--- src/rtl/subnbit_serial.sv ---
// subnbit_serial: bit-serial N-bit subtractor, Diff = A - B mod 2^N, LSB first,
// one bit per clock through a single full-subtractor cell.
//
// Optional feature macro: SUB_SIGNED_OVF_EN (adds the Ovf port and its logic).
//
// Ports:
//   clk    rising-edge clock
//   rst_n  asynchronous active-low reset
//   start  request; accepted in IDLE or DONE, ignored in RUN
//   A, B   minuend / subtrahend, captured on the accepting edge
//   busy   high while the FSM is in RUN
//   done   one-cycle pulse when Diff/Bout (and Ovf) are updated
//   Diff   A - B mod 2^N, held until the next completion
//   Bout   final borrow (A < B unsigned), held with Diff
//   Ovf    signed overflow (SUB_SIGNED_OVF_EN only)
module subnbit_serial #(
  parameter int unsigned N = 8
) (
  input  logic         clk,
  input  logic         rst_n,
  input  logic         start,
  input  logic [N-1:0] A,
  input  logic [N-1:0] B,
  output logic         busy,
  output logic         done,
  output logic [N-1:0] Diff,
  output logic         Bout
`ifdef SUB_SIGNED_OVF_EN
  ,
  output logic         Ovf
`endif
);

  localparam int unsigned CW = $clog2(N) + 1;

  typedef enum logic [1:0] {
    IDLE = 2'd0,
    RUN  = 2'd1,
    DONE = 2'd2
  } state_t;

  state_t          state, state_n;
  logic [N-1:0]    a_sh, b_sh, res, res_n;
  logic            br, br_n, d;
  logic [CW-1:0]   cnt;
  logic            accept, last;
`ifdef SUB_SIGNED_OVF_EN
  logic            a_msb, b_msb;
`endif

  assign accept = start && ((state == IDLE) || (state == DONE));
  assign last   = (state == RUN) && (cnt == CW'(N - 1));

  // Full-subtractor cell on the current LSBs.
  always_comb begin
    d     = a_sh[0] ^ b_sh[0] ^ br;
    br_n  = (~a_sh[0] & b_sh[0]) | (~(a_sh[0] ^ b_sh[0]) & br);
    // Written as shift-then-insert so N=1 needs no degenerate slice.
    res_n = res >> 1;
    res_n[N-1] = d;
  end

  always_comb begin
    state_n = state;
    unique case (state)
      IDLE:    if (start) state_n = RUN;
      RUN:     if (last)  state_n = DONE;
      DONE:    state_n = start ? RUN : IDLE;
      default: state_n = IDLE;
    endcase
  end

  // busy/done are flops fed from the next state so they change with state.
  always_ff @(posedge clk or negedge rst_n) begin
    if (!rst_n) begin
      state <= IDLE;
      busy  <= 1'b0;
      done  <= 1'b0;
    end else begin
      state <= state_n;
      busy  <= (state_n == RUN);
      done  <= (state_n == DONE);
    end
  end

  always_ff @(posedge clk or negedge rst_n) begin
    if (!rst_n) begin
      a_sh  <= '0;
      b_sh  <= '0;
      res   <= '0;
      br    <= 1'b0;
      cnt   <= '0;
      Diff  <= '0;
      Bout  <= 1'b0;
`ifdef SUB_SIGNED_OVF_EN
      a_msb <= 1'b0;
      b_msb <= 1'b0;
      Ovf   <= 1'b0;
`endif
    end else if (accept) begin
      a_sh  <= A;
      b_sh  <= B;
      res   <= '0;
      br    <= 1'b0;
      cnt   <= '0;
`ifdef SUB_SIGNED_OVF_EN
      a_msb <= A[N-1];
      b_msb <= B[N-1];
`endif
    end else if (state == RUN) begin
      a_sh <= a_sh >> 1;
      b_sh <= b_sh >> 1;
      br   <= br_n;
      cnt  <= cnt + 1'b1;
      res  <= res_n;
      if (last) begin
        Diff <= res_n;
        Bout <= br_n;
`ifdef SUB_SIGNED_OVF_EN
        // d is the result MSB on the final bit.
        Ovf  <= (a_msb != b_msb) && (d != a_msb);
`endif
      end
    end
  end

endmodule

--- config.mk ---
export PLATFORM = asap7
export DESIGN_NAME = subnbit_serial
export DESIGN_NICKNAME = d
export VERILOG_FILES = /design/src/rtl/subnbit_serial.sv
export SDC_FILE = /design/constraint.sdc
export NUM_CORES = 1
export LEC_CHECK = 0
export BUFFER_PORTS_ARGS = -buffer_cell BUFx2_ASAP7_75t_R
export CORE_MARGIN = 1.2
export CORE_UTILIZATION = 54
export CORNER = BC
export CTS_CLUSTER_SIZE = 25
export DETAILED_ROUTE_END_ITERATION = 7
export GPL_TIMING_DRIVEN = 1
export PLACE_DENSITY = 0.78
export SYNTH_ARGS = -nofsm -noshare
export SYNTH_HDL_FRONTEND = slang
export SYNTH_SLANG_ARGS = --single-unit
--- constraint.sdc ---
# times in ps, capacitances in fF
create_clock -name clk -period 370 [get_ports clk]
set_input_delay 55.5 -clock clk [delete_from_list [all_inputs] [get_ports clk]]
set_output_delay 55.5 -clock clk [all_outputs]
set_load 2 [all_outputs]
==> results of run 1 <==
-- final cells by class --
| cell class | instances | area (sq um) |
|---|---|---|
| clock buffers | 7 | 0.714 |
| clock inverters | 1 | 0.0875 |
| fillers | 289 | 17.0 |
| inverters | 34 | 1.59 |
| multi-input cells | 90 | 11.2 |
| flip-flops and latches | 39 | 14.8 |
| well taps | 52 | 1.52 |
| tie cells | 39 | 1.71 |
| repair buffers | 31 | 2.29 |
-- worst max-delay path, cell delays in order (launching register included) --
cell and delay (ps):
DFFASRHQNx1 42, BUFx3 27, INVx1 75, BUFx2 33
-- placed cells by master (no fill, tap or decap), types with 2 or more instances in the layout --
master	netlist	final
AND2x2	2	2
BUFx3	2	2
AO21x1	9	9
TIEHIx1	1	39
OAI22x1	7	7
DFFASRHQNx1	39	39
AOI21x1	7	7
AO32x1	3	3
AO31x2	8	8
OA21x2	2	2
OA31x2	2	2
AND5x1	8	8
INVx1	33	33
BUFx2	10	34
AND3x1	15	15
OA211x2	2	2
AO221x1	8	8
OR3x1	6	6
BUFx8	0	2
-- state kept, by name (all words and copies together), names as in the netlist, 4 cells and up --
| name | cells |
|---|---|
| cnt | 4 |
| b_sh | 8 |
| a_sh | 8 |
| res | 7 |
| Diff | 8 |
-- power breakdown --
part / internal [mW] / switching (mW) / total [mW]
Combinational: 0.197 / 0.210 / 0.407
Sequential: 0.269 / 0.0590 / 0.328
Clock: 0.0443 / 0.0524 / 0.0967
-- how the worst max path moves through the flow --
stage	start	to	slack, ps	cells after the start
2_1_floorplan	start	cnt[2]	200	5
3_3_place_gp	state[0]	res[2]	144	4
3_5_place_dp	state[0]	res[1]	138	4
4_1_cts	state[0]	busy	97	3
5_1_grt	state[0]	busy	86	3
6_report	state[0]	busy	95	3
-- kinds of logic (layout without fill, tap and decap cells) --
family          after synthesis  in the layout  synth area share [%]
fa+ha+maj                     1              1                 0.710
compound gates               49             49                  24.3
simple gates                 40             40                  13.8
buf+inv                      48             73                  9.68
flops                        39             39                  51.4
other cells                   1             39                 0.152
-- per-stage QoR --
step / hold WS, ps / power [mW]
floorplan: 36.6 / 0.696
global placement: 38.4 / 0.734
detailed placement: 38.5 / 0.740
CTS: 27.5 / 0.833
global route: 26.8 / 0.862
finish: 28.2 / 0.832
-- layer usage --
metal	vias to the layer above	global-route usage (%)	share of wire [%]
M2	1080	15.0	37
M1	710	-	-
M6	0	0	0
M5	0	2.57	4.4
M7	-	0	0
M3	124	11.4	47
M4	20	2.43	11
==> results.md, run 1 <==
* Core area at 50.8 sq um
* Setup_tns at 0 ps
* Via count at slightly below 2000
* M2 Wirelength at 178 microns
* Worst skew pair latency at roughly 39 ps
* DR iter-0 viols at between 60 and 70
* Synth top area cells: DFFASRHQNx1 (51%), AO31x2 (6.5%), INVx1 (5.0%)
* Hold_sp: B[7]
* CP Data Arrival Time at between 200 and 250 ps
* Main synth FF type: DFFASRHQNx1
* Design area at about 34 sq um
* Dominant cell by count in the synthesized netlist: DFFASRHQNx1
* Max cap viols at 0
* Critical path peak fanout at 31
* Initial Util at 56.6%
* Cell area after synthesis at 28.8 sq um
* Layout Cells excl Fill at about 300
* Via density at ~6.6
* Placed cells at roughly 290
* Slew margin rel. at about half
* Worst R2R Start: state[0]
* # hold bufs at CTS at 0
* Largest net degree at the start of global routing at 40
* Final HPWL DP at about 340 microns
* Setup Fix Bufs, Post-CTS at 0
* Die Width at approximately 9.7 microns
* Leak Pwr at ~13 nW
* Synth Area per Inst at about 0.16 sq um
* DP Area at about 33 sq um
* Cell Pwr Density at about 25000 mW/mm^2
* M4 WL at between 50 and 60 microns
* Async set or reset register ratio after synthesis at 100%
* Clock buffer depth at 2
* Final wirelength at 479 microns
* Number of global-route vias before repair at ~1700
* Pre-CTS setup slack at around 140 ps
* YS warnings at 1
* Detailed Routing Iterations Pass 1 at 4
* Setup slack, reg-to-reg at between 100 and 150 ps
* Cell taking the most area after synthesis: DFFASRHQNx1
* Post-synthesis sequential area ratio at between 50% and 60%
* Tmin final at about 280 ps
* Routed WL per cell at 1.63 microns
* Crit end category: output port
* Gr ovfl total at 0
* Crit path required time at 315 ps
* Period Utilization, post-route at 74.4%
* ANT cells at 0
* Crit Path Category: flop to output port
* Synth top area share at around half
* # resized after CTS at 0
* Final Hold Vio Count at 0
* DR DRC count at 0
* M3 wire length at 225 microns
* Hold Crit Class: primary input to flop
* Hold Path Sink: b_sh[7]
* Global router's overall resource usage at around 6.4%
* Reg2Reg Capture Point: res[1]
* Fraction of layout cells with a size suffix above 1 at 25.3%
* Outcome: finished, final reports clean
* I/O pin total at 30
* Die area at between 90 and 100 sq um
* TritonCTS clock tree: built
* Die Y at ~9.7 microns
* CP Launch Type: flop
* Setup violations, final at 0
* Row cnt at 26
* Clock Tree Root: BUFx2
* Synth top cells by count: DFFASRHQNx1 (39), INVx1 (33), AND3x1 (15)
* Clk pin slew, worst setup/hold paths at 26 ps
* Syn Inst Count at around 180
* VDD IR-drop max at 4280 uV
* Count of cell types in the netlist at 31
* Port bufs at 29
* RSZ-0062 raised after global routing: no
* Clk sinks at 39
* Final WS setup at between 90 and 100 ps
* # nets final at 260
* GP Congestion at 0.514
* Fmax at approximately 3600 MHz
* Worst reg2reg path depth at 4
* H-tree depth at 2
* Synth-to-Final Area Change at 17.6%
* First-pass GRT wire length at just under 800 microns
* Register bit count reported by yosys at 39
* Fin util at approximately 67%
* Depth of the worst hold-timing path at 2
* Slew @ Worst Pin at 156 ps
* Skew final at roughly 3.3 ps
* Remaining antenna violation count at 0
* Final Max Tran Viols at 0
* Total CTS buffers at 5
(Power assumes the default switching activity.)
==> inputs of run 2 (changes only) <==
--- a/config.mk
+++ b/config.mk
@@ -7,7 +7,7 @@
 export LEC_CHECK = 0
 export BUFFER_PORTS_ARGS = -buffer_cell BUFx2_ASAP7_75t_R
 export CORE_MARGIN = 1.2
-export CORE_UTILIZATION = 54
+export CORE_UTILIZATION = 52
 export CORNER = BC
 export CTS_CLUSTER_SIZE = 25
 export DETAILED_ROUTE_END_ITERATION = 7
==> constraint.sdc (replaced) <==
# times in ps, capacitances in fF
create_clock -name clk -period 240 [get_ports clk]
set_input_delay 36 -clock clk [delete_from_list [all_inputs] [get_ports clk]]
set_output_delay 36 -clock clk [all_outputs]
set_load 2 [all_outputs]
==> results.md, run 2 (synthesis results as in run 1) <==
* Global router's overall resource usage at 6.64% (was 6.37%)
* Final HPWL DP at 348 microns (was 342 microns)
* Port bufs at 29 (unchanged)
* Die area at 96.8 sq um (was 94.1 sq um)
* Hold_sp: B[7] (unchanged)
* I/O pin total at 30 (unchanged)
* Sw Pwr at 0.496 mW (was 0.322 mW)
* Depth of the worst hold-timing path at 2 (unchanged)
* Worst reg2reg path depth at 4 (unchanged)
* Core area at 51.6 sq um (was 50.8 sq um)
* Final Max Tran Viols at 0 (unchanged)
* GP Congestion at 0.529 (was 0.514)
* First-pass GRT wire length at 847 microns (was 795 microns)
* Via count at 1950 (was 1934)
* Crit-path cells: INVx1, BUFx3, BUFx2 (was BUFx3, INVx1, BUFx2)
* Total CTS buffers at 5 (unchanged)
* Tmin final at about 220 ps
* Crit path required time at 204 ps (was 315 ps)
* Fmax at roughly 4500 MHz
* FF/Latch Area at 14.8 sq um (unchanged)
* Pre-CTS setup slack at 42.7 ps (was 138 ps)
* Total design power at 1.29 mW (was 0.832 mW)
* Setup slack, reg-to-reg at 41 ps (was 134 ps)
* ANT cells at 0 (unchanged)
* Synth-to-Final Area Change at 18.2% (was 17.6%)
* Hold Path Sink: b_sh[7] (unchanged)
* Outcome: finished, final reports clean (unchanged)
* Critical path peak fanout at 15 (was 31)
* DR iter-0 viols at 36 (was 61)
* Setup Fix Bufs, Post-CTS at 0 (unchanged)
* Comb power frac at 48.3% (was 48.9%)
* Final WS setup at 19.8 ps (was 94.8 ps)
* Worst R2R Start: cnt[0] (was state[0])
* Biggest regs: Diff: 8 flops, a_sh: 8 flops, b_sh: 8 flops (unchanged)
* Remaining antenna violation count at 0 (unchanged)
* Fill cells at 277 (was 289)
* Setup_tns at 0 ps (unchanged)
* Fraction of layout cells with a size suffix above 1 at 25.9% (was 25.3%)
* Period Utilization, post-route at around 90%
* TritonCTS clock tree: built (unchanged)
* Gr ovfl total at 0 (unchanged)
* Crit end category: output port (unchanged)
* Via density at 6.61 (was 6.60)
* Flop pwr share at 40.0% (was 39.4%)
* Detailed Routing Iterations Pass 1 at 4 (unchanged)
* Initial Util at 55.8% (was 56.6%)
* Clk pin slew, worst setup/hold paths at 26 ps (about the same)
* CP Launch Type: flop (unchanged)
* VDD IR-drop max at 7570 uV (was 4280 uV)
* Final wirelength at 493 microns (was 479 microns)
* Slew @ Worst Pin at 123 ps (was 156 ps)
* Largest net degree at the start of global routing at 40 (unchanged)
* Power Internal at 0.792 mW (was 0.510 mW)
* Die Y at 9.84 microns (was 9.70 microns)
* Routed WL per cell at 1.67 microns (was 1.63 microns)
* Clock Tree Root: BUFx2 (unchanged)
* Critical path's slowest cell: DFFASRHQNx1 (was INVx1)
* Leak Pwr at 13.5 nW (was 13.4 nW)
* CP max stage delay at 77 ps (was 75 ps)
* Max cap viols at 0 (unchanged)
* Commonest cells after routing, fill and taps aside: DFFASRHQNx1 (39), TIEHIx1 (39), BUFx2 (35), INVx1 (33), AND3x1 (15) (was DFFASRHQNx1 (39), TIEHIx1 (39), BUFx2 (34), INVx1 (33), AND3x1 (15))
* Placed cells at 287 (was 285)
* Reg2Reg Capture Point: Diff[6] (was res[1])
* M4 WL at 42 microns (was 53 microns)
* Cell Pwr Density at 37900 mW/mm^2 (was 24600 mW/mm^2)
* Crit Path Category: flop to output port (unchanged)
* DR DRC count at 0 (unchanged)
* Die Width at 9.84 microns (was 9.70 microns)
* # nets final at 262 (was 260)
* CP Data Arrival Time at 184 ps (was 220 ps)
* Slew margin rel. at 61.5% (was 51.4%)
* H-tree depth at 2 (unchanged)
* Row cnt at 26 (unchanged)
* Clock buffer depth at 2 (unchanged)
* Final Hold Vio Count at 0 (unchanged)
* Clock power frac at 11.6% (about the same)
* Multi-input gate area at 11.2 sq um (unchanged)
* Uppermost layer routed: M5 (unchanged)
* Hold Crit Class: primary input to flop (unchanged)
* # resized after CTS at 0 (unchanged)
* Setup violations, final at 0 (unchanged)
* M3 wire length at 243 microns (was 225 microns)
* Worst skew pair latency at 39 ps (about the same)
* Net Sw Frac at 38.5% (was 38.7%)
* M2 Wirelength at 186 microns (was 178 microns)
* Layout Cells excl Fill at 295 (was 293)
* Clk sinks at 39 (unchanged)
* RSZ-0062 raised after global routing: no (unchanged)
* Number of global-route vias before repair at 1856 (was 1714)
* # hold bufs at CTS at 0 (unchanged)
* Skew final at 3.33 ps (was 3.35 ps)
[run 2: changes by cell type in the layout (fill, tap and decap cells not counted), sizes merged]
| cell | previous run | this run |
|---|---|---|
| BUF | 38 | 41 |
| INV | 35 | 34 |
[run 2: power by group through the flow]
stage | registers (mW) | logic [mW] | clock network (mW)
finish | 0.516 | 0.623 | 0.150
global route | 0.525 | 0.656 | 0.158
CTS | 0.516 | 0.624 | 0.150
detailed placement | 0.524 | 0.623 | 0
global placement | 0.522 | 0.618 | 0
floorplan | 0.503 | 0.570 | 0
[run 2: worst max path at each step]
stage | start | to | slack [ps] | cells after the start
6_report | state[0] | busy | 20 | 3
5_1_grt | state[0] | busy | 13 | 3
4_1_cts | state[0] | busy | 21 | 3
3_5_place_dp | cnt[0] | Diff[6] | 43 | 4
3_3_place_gp | cnt[1] | Diff[6] | 46 | 4
2_1_floorplan | cnt[0] | Diff[6] | 71 | 5
[run 2: cell type report]
cell class | count | area share (%)
tap | 52 | 4.46
timing repair buffer | 33 | 7.25
tie | 39 | 5.02
multi-input combinational | 90 | 32.8
clock buffer | 8 | 2.32
sequential | 39 | 43.5
inverter | 34 | 4.67
[run 2: metal layers]
metal,vias up,global-route usage (%)
M1,714,-
M2,1111,14.3
M3,101,13.0
M4,24,2.69
M5,0,2.53
M6,0,0
M7,-,0
[run 2: critical path, delay by kind of cell, from the launching register on]
family	cells	cell delay, ps
flops	1	77
buf+inv	3	65
[run 2: metrics by stage]
step / utilization (%) / cell area, sq um / hold WS (ps)
after floorplan: - / 30.4 / 19.1
after global placement: 64.4 / 33.2 / 38.6
after detailed placement: 64.4 / 33.2 / 38.8
after CTS: 66.0 / 34.0 / 8.31
after global routing: 66.0 / 34.0 / 6.58
final: 66.0 / 34.0 / 8.92
==> inputs of run 3 (changes only) <==
--- a/config.mk
+++ b/config.mk
@@ -7,7 +7,7 @@
 export LEC_CHECK = 0
 export BUFFER_PORTS_ARGS = -buffer_cell BUFx2_ASAP7_75t_R
 export CORE_MARGIN = 1.2
-export CORE_UTILIZATION = 52
+export CORE_UTILIZATION = 54
 export CORNER = BC
 export CTS_CLUSTER_SIZE = 25
 export DETAILED_ROUTE_END_ITERATION = 7
==> constraint.sdc (replaced) <==
# times in ps, capacitances in fF
create_clock -name clk -period 228 [get_ports clk]
set_input_delay 34.2 -clock clk [delete_from_list [all_inputs] [get_ports clk]]
set_output_delay 34.2 -clock clk [all_outputs]
set_load 2 [all_outputs]
==> results.md, run 3 (synthesis results as in run 1) <==
* Outcome: finished, final reports clean (unchanged)
* DP Area at 33.4 sq um (was 33.2 sq um)
* Buf/Inv on CP at 3 (unchanged)
* H-tree depth at 2 (unchanged)
* Final Hold Vio Count at 0 (unchanged)
* Final wirelength at 486 microns (was 493 microns)
* Initial Util at 56.6% (was 55.8%)
* RSZ-0062 raised after global routing: no (unchanged)
* Leak Pwr at 13.7 nW (was 13.5 nW)
* Sw Pwr at 0.523 mW (was 0.496 mW)
* Gr ovfl total at 0 (unchanged)
* Design area at 34.1 sq um (was 34.0 sq um)
* GP Congestion at 0.513 (was 0.529)
* Skew final at 3.40 ps (was 3.33 ps)
* Setup_tns at 0 ps (unchanged)
* Final HPWL DP at 344 microns (was 348 microns)
* DR iter-0 viols at 42 (was 36)
* CP Launch Type: flop (unchanged)
* Comb power frac at 50.0% (was 48.3%)
* Setup Fix Bufs, Post-CTS at 0 (unchanged)
* M4 global-route usage at 2.31% (was 2.69%)
* # resized after CTS at 0 (unchanged)
* Clock Tree Root: BUFx2 (unchanged)
* TritonCTS clock tree: built (unchanged)
* Clock power frac at 11.4% (was 11.6%)
* ANT cells at 0 (unchanged)
* Gr busiest metal: M2 (unchanged)
* Biggest regs: Diff: 8 flops, a_sh: 8 flops, b_sh: 8 flops (unchanged)
* Worst reg2reg path depth at 4 (unchanged)
* Cell Pwr Density at 39900 mW/mm^2 (was 37900 mW/mm^2)
* Via density at 6.42 (was 6.61)
* VDD IR-drop max at 7890 uV (was 7570 uV)
* M3 usage at 13.1% (was 13.0%)
* Setup violations, final at 0 (unchanged)
* Clk sinks at 39 (unchanged)
* Largest net degree at the start of global routing at 40 (unchanged)
* Remaining antenna violation count at 0 (unchanged)
* CP delay by family, top: buffers and inverters (was flip-flops)
* Worst skew pair latency at 39 ps (about the same)
* Cell depth of the worst setup path at 3 (unchanged)
* CP max stage delay at 46 ps (was 77 ps)
* Clk pin slew, worst setup/hold paths at 25 ps (was 26 ps)
* # hold bufs at CTS at 0 (unchanged)
* Max cap viols at 0 (unchanged)
* Depth of the worst hold-timing path at 2 (unchanged)
* Crit path required time at 194 ps (was 204 ps)
* Fraction of layout cells with a size suffix above 1 at 26.2% (was 25.9%)
* Crit-path cells: INVx1, BUFx6f, BUFx2 (was INVx1, BUFx3, BUFx2)
* Clock buffer depth at 2 (unchanged)
* Hold Crit Class: primary input to flop (unchanged)
* Port bufs at 29 (unchanged)
* Fmax at 4900 MHz
* Crit Path Category: flop to output port (unchanged)
* Period Utilization, post-route at about nine tenths
* Grt M2 use at 14.2% (was 14.3%)
* Core area at 50.8 sq um (was 51.6 sq um)
* Flop pwr share at 38.6% (was 40.0%)
* Global router's overall resource usage at 6.59% (was 6.64%)
* Slew margin rel. at 58.4% (was 61.5%)
* Slew @ Worst Pin at 133 ps (was 123 ps)
* Critical path peak fanout at 19 (was 15)
* Critical path's slowest cell: DFFASRHQNx1 (unchanged)
* Commonest cells after routing, fill and taps aside: DFFASRHQNx1 (39), TIEHIx1 (39), BUFx2 (35), INVx1 (33), AND3x1 (15) (unchanged)
* First-pass GRT wire length at 823 microns (was 847 microns)
* DR DRC count at 0 (unchanged)
* Total CTS buffers at 5 (unchanged)
* Number of global-route vias before repair at 1814 (was 1856)
* Routed WL per cell at 1.64 microns (was 1.67 microns)
* Tmin final at just over 200 ps
* Power Internal at 0.839 mW (was 0.792 mW)
* Die Y at 9.70 microns (was 9.84 microns)
* Final Max Tran Viols at 0 (unchanged)
* Crit end category: output port (unchanged)
* CP Data Arrival Time at 170 ps (was 184 ps)
* Row cnt at 26 (unchanged)
* Detailed Routing Iterations Pass 1 at 4 (unchanged)
* Synth-to-Final Area Change at 18.7% (was 18.2%)
* Die area at 94.1 sq um (was 96.8 sq um)
* I/O pin total at 30 (unchanged)
* Die Width at 9.70 microns (was 9.84 microns)
* Via count at 1899 (was 1950)
* # nets final at 263 (was 262)
* Net Sw Frac at 38.4% (was 38.5%)
## run 3: layer usage
layer / wire (microns) / up-vias
M1: - / 716
M2: 180 / 1051
M3: 241 / 110
M4: 44 / 22
M5: 20 / 0
M6: 0 / 0
M7: 0 / -
## run 3: power by group through the flow
stage                     clock network (mW)  logic, mW  registers, mW
after global routing                   0.164      0.716          0.532
after CTS                              0.158      0.683          0.526
after global placement                     0      0.676          0.533
after detailed placement                   0      0.682          0.534
after floorplan                            0      0.600          0.530
final                                  0.156      0.681          0.526
## run 3: worst paths after layout
check / start / to / slack, ps
worst max-delay path: state[0] / busy / 24
worst min-delay path: B[7] / b_sh[7] / 7
worst max register to register: cnt[0] / Diff[6] / 30
worst min register to register: res[7] / res[6] / 36
max in group asynchronous: rst_n / a_sh[2] / 185
min in group asynchronous: rst_n / Diff[0] / 11
## run 3: per-stage QoR
| step | utilization, % | power (mW) | hold WS (ps) | std cells | setup slack (ps) |
|---|---|---|---|---|---|
| 2_1_floorplan | - | 1.13 | 17.3 | 216 | 58.8 |
| 3_3_place_gp | 65.7 | 1.21 | 38.4 | 288 | 33.8 |
| 3_5_place_dp | 65.7 | 1.22 | 38.3 | 288 | 31.1 |
| 4_1_cts | 67.2 | 1.37 | 6.20 | 296 | 23.5 |
| 5_1_grt | 67.2 | 1.41 | 5.07 | 296 | 16.2 |
| 6_report | 67.2 | 1.36 | 6.88 | 296 | 23.9 |
## run 3: area by class of cell
type                       count  area, sq um
tie                           39         1.71
inverter                      34         1.59
sequential                    39         14.8
tap                           52         1.52
multi-input combinational     90         11.2
clock buffer                   8        0.787
timing repair buffer          34         2.61
fill                         286         16.7
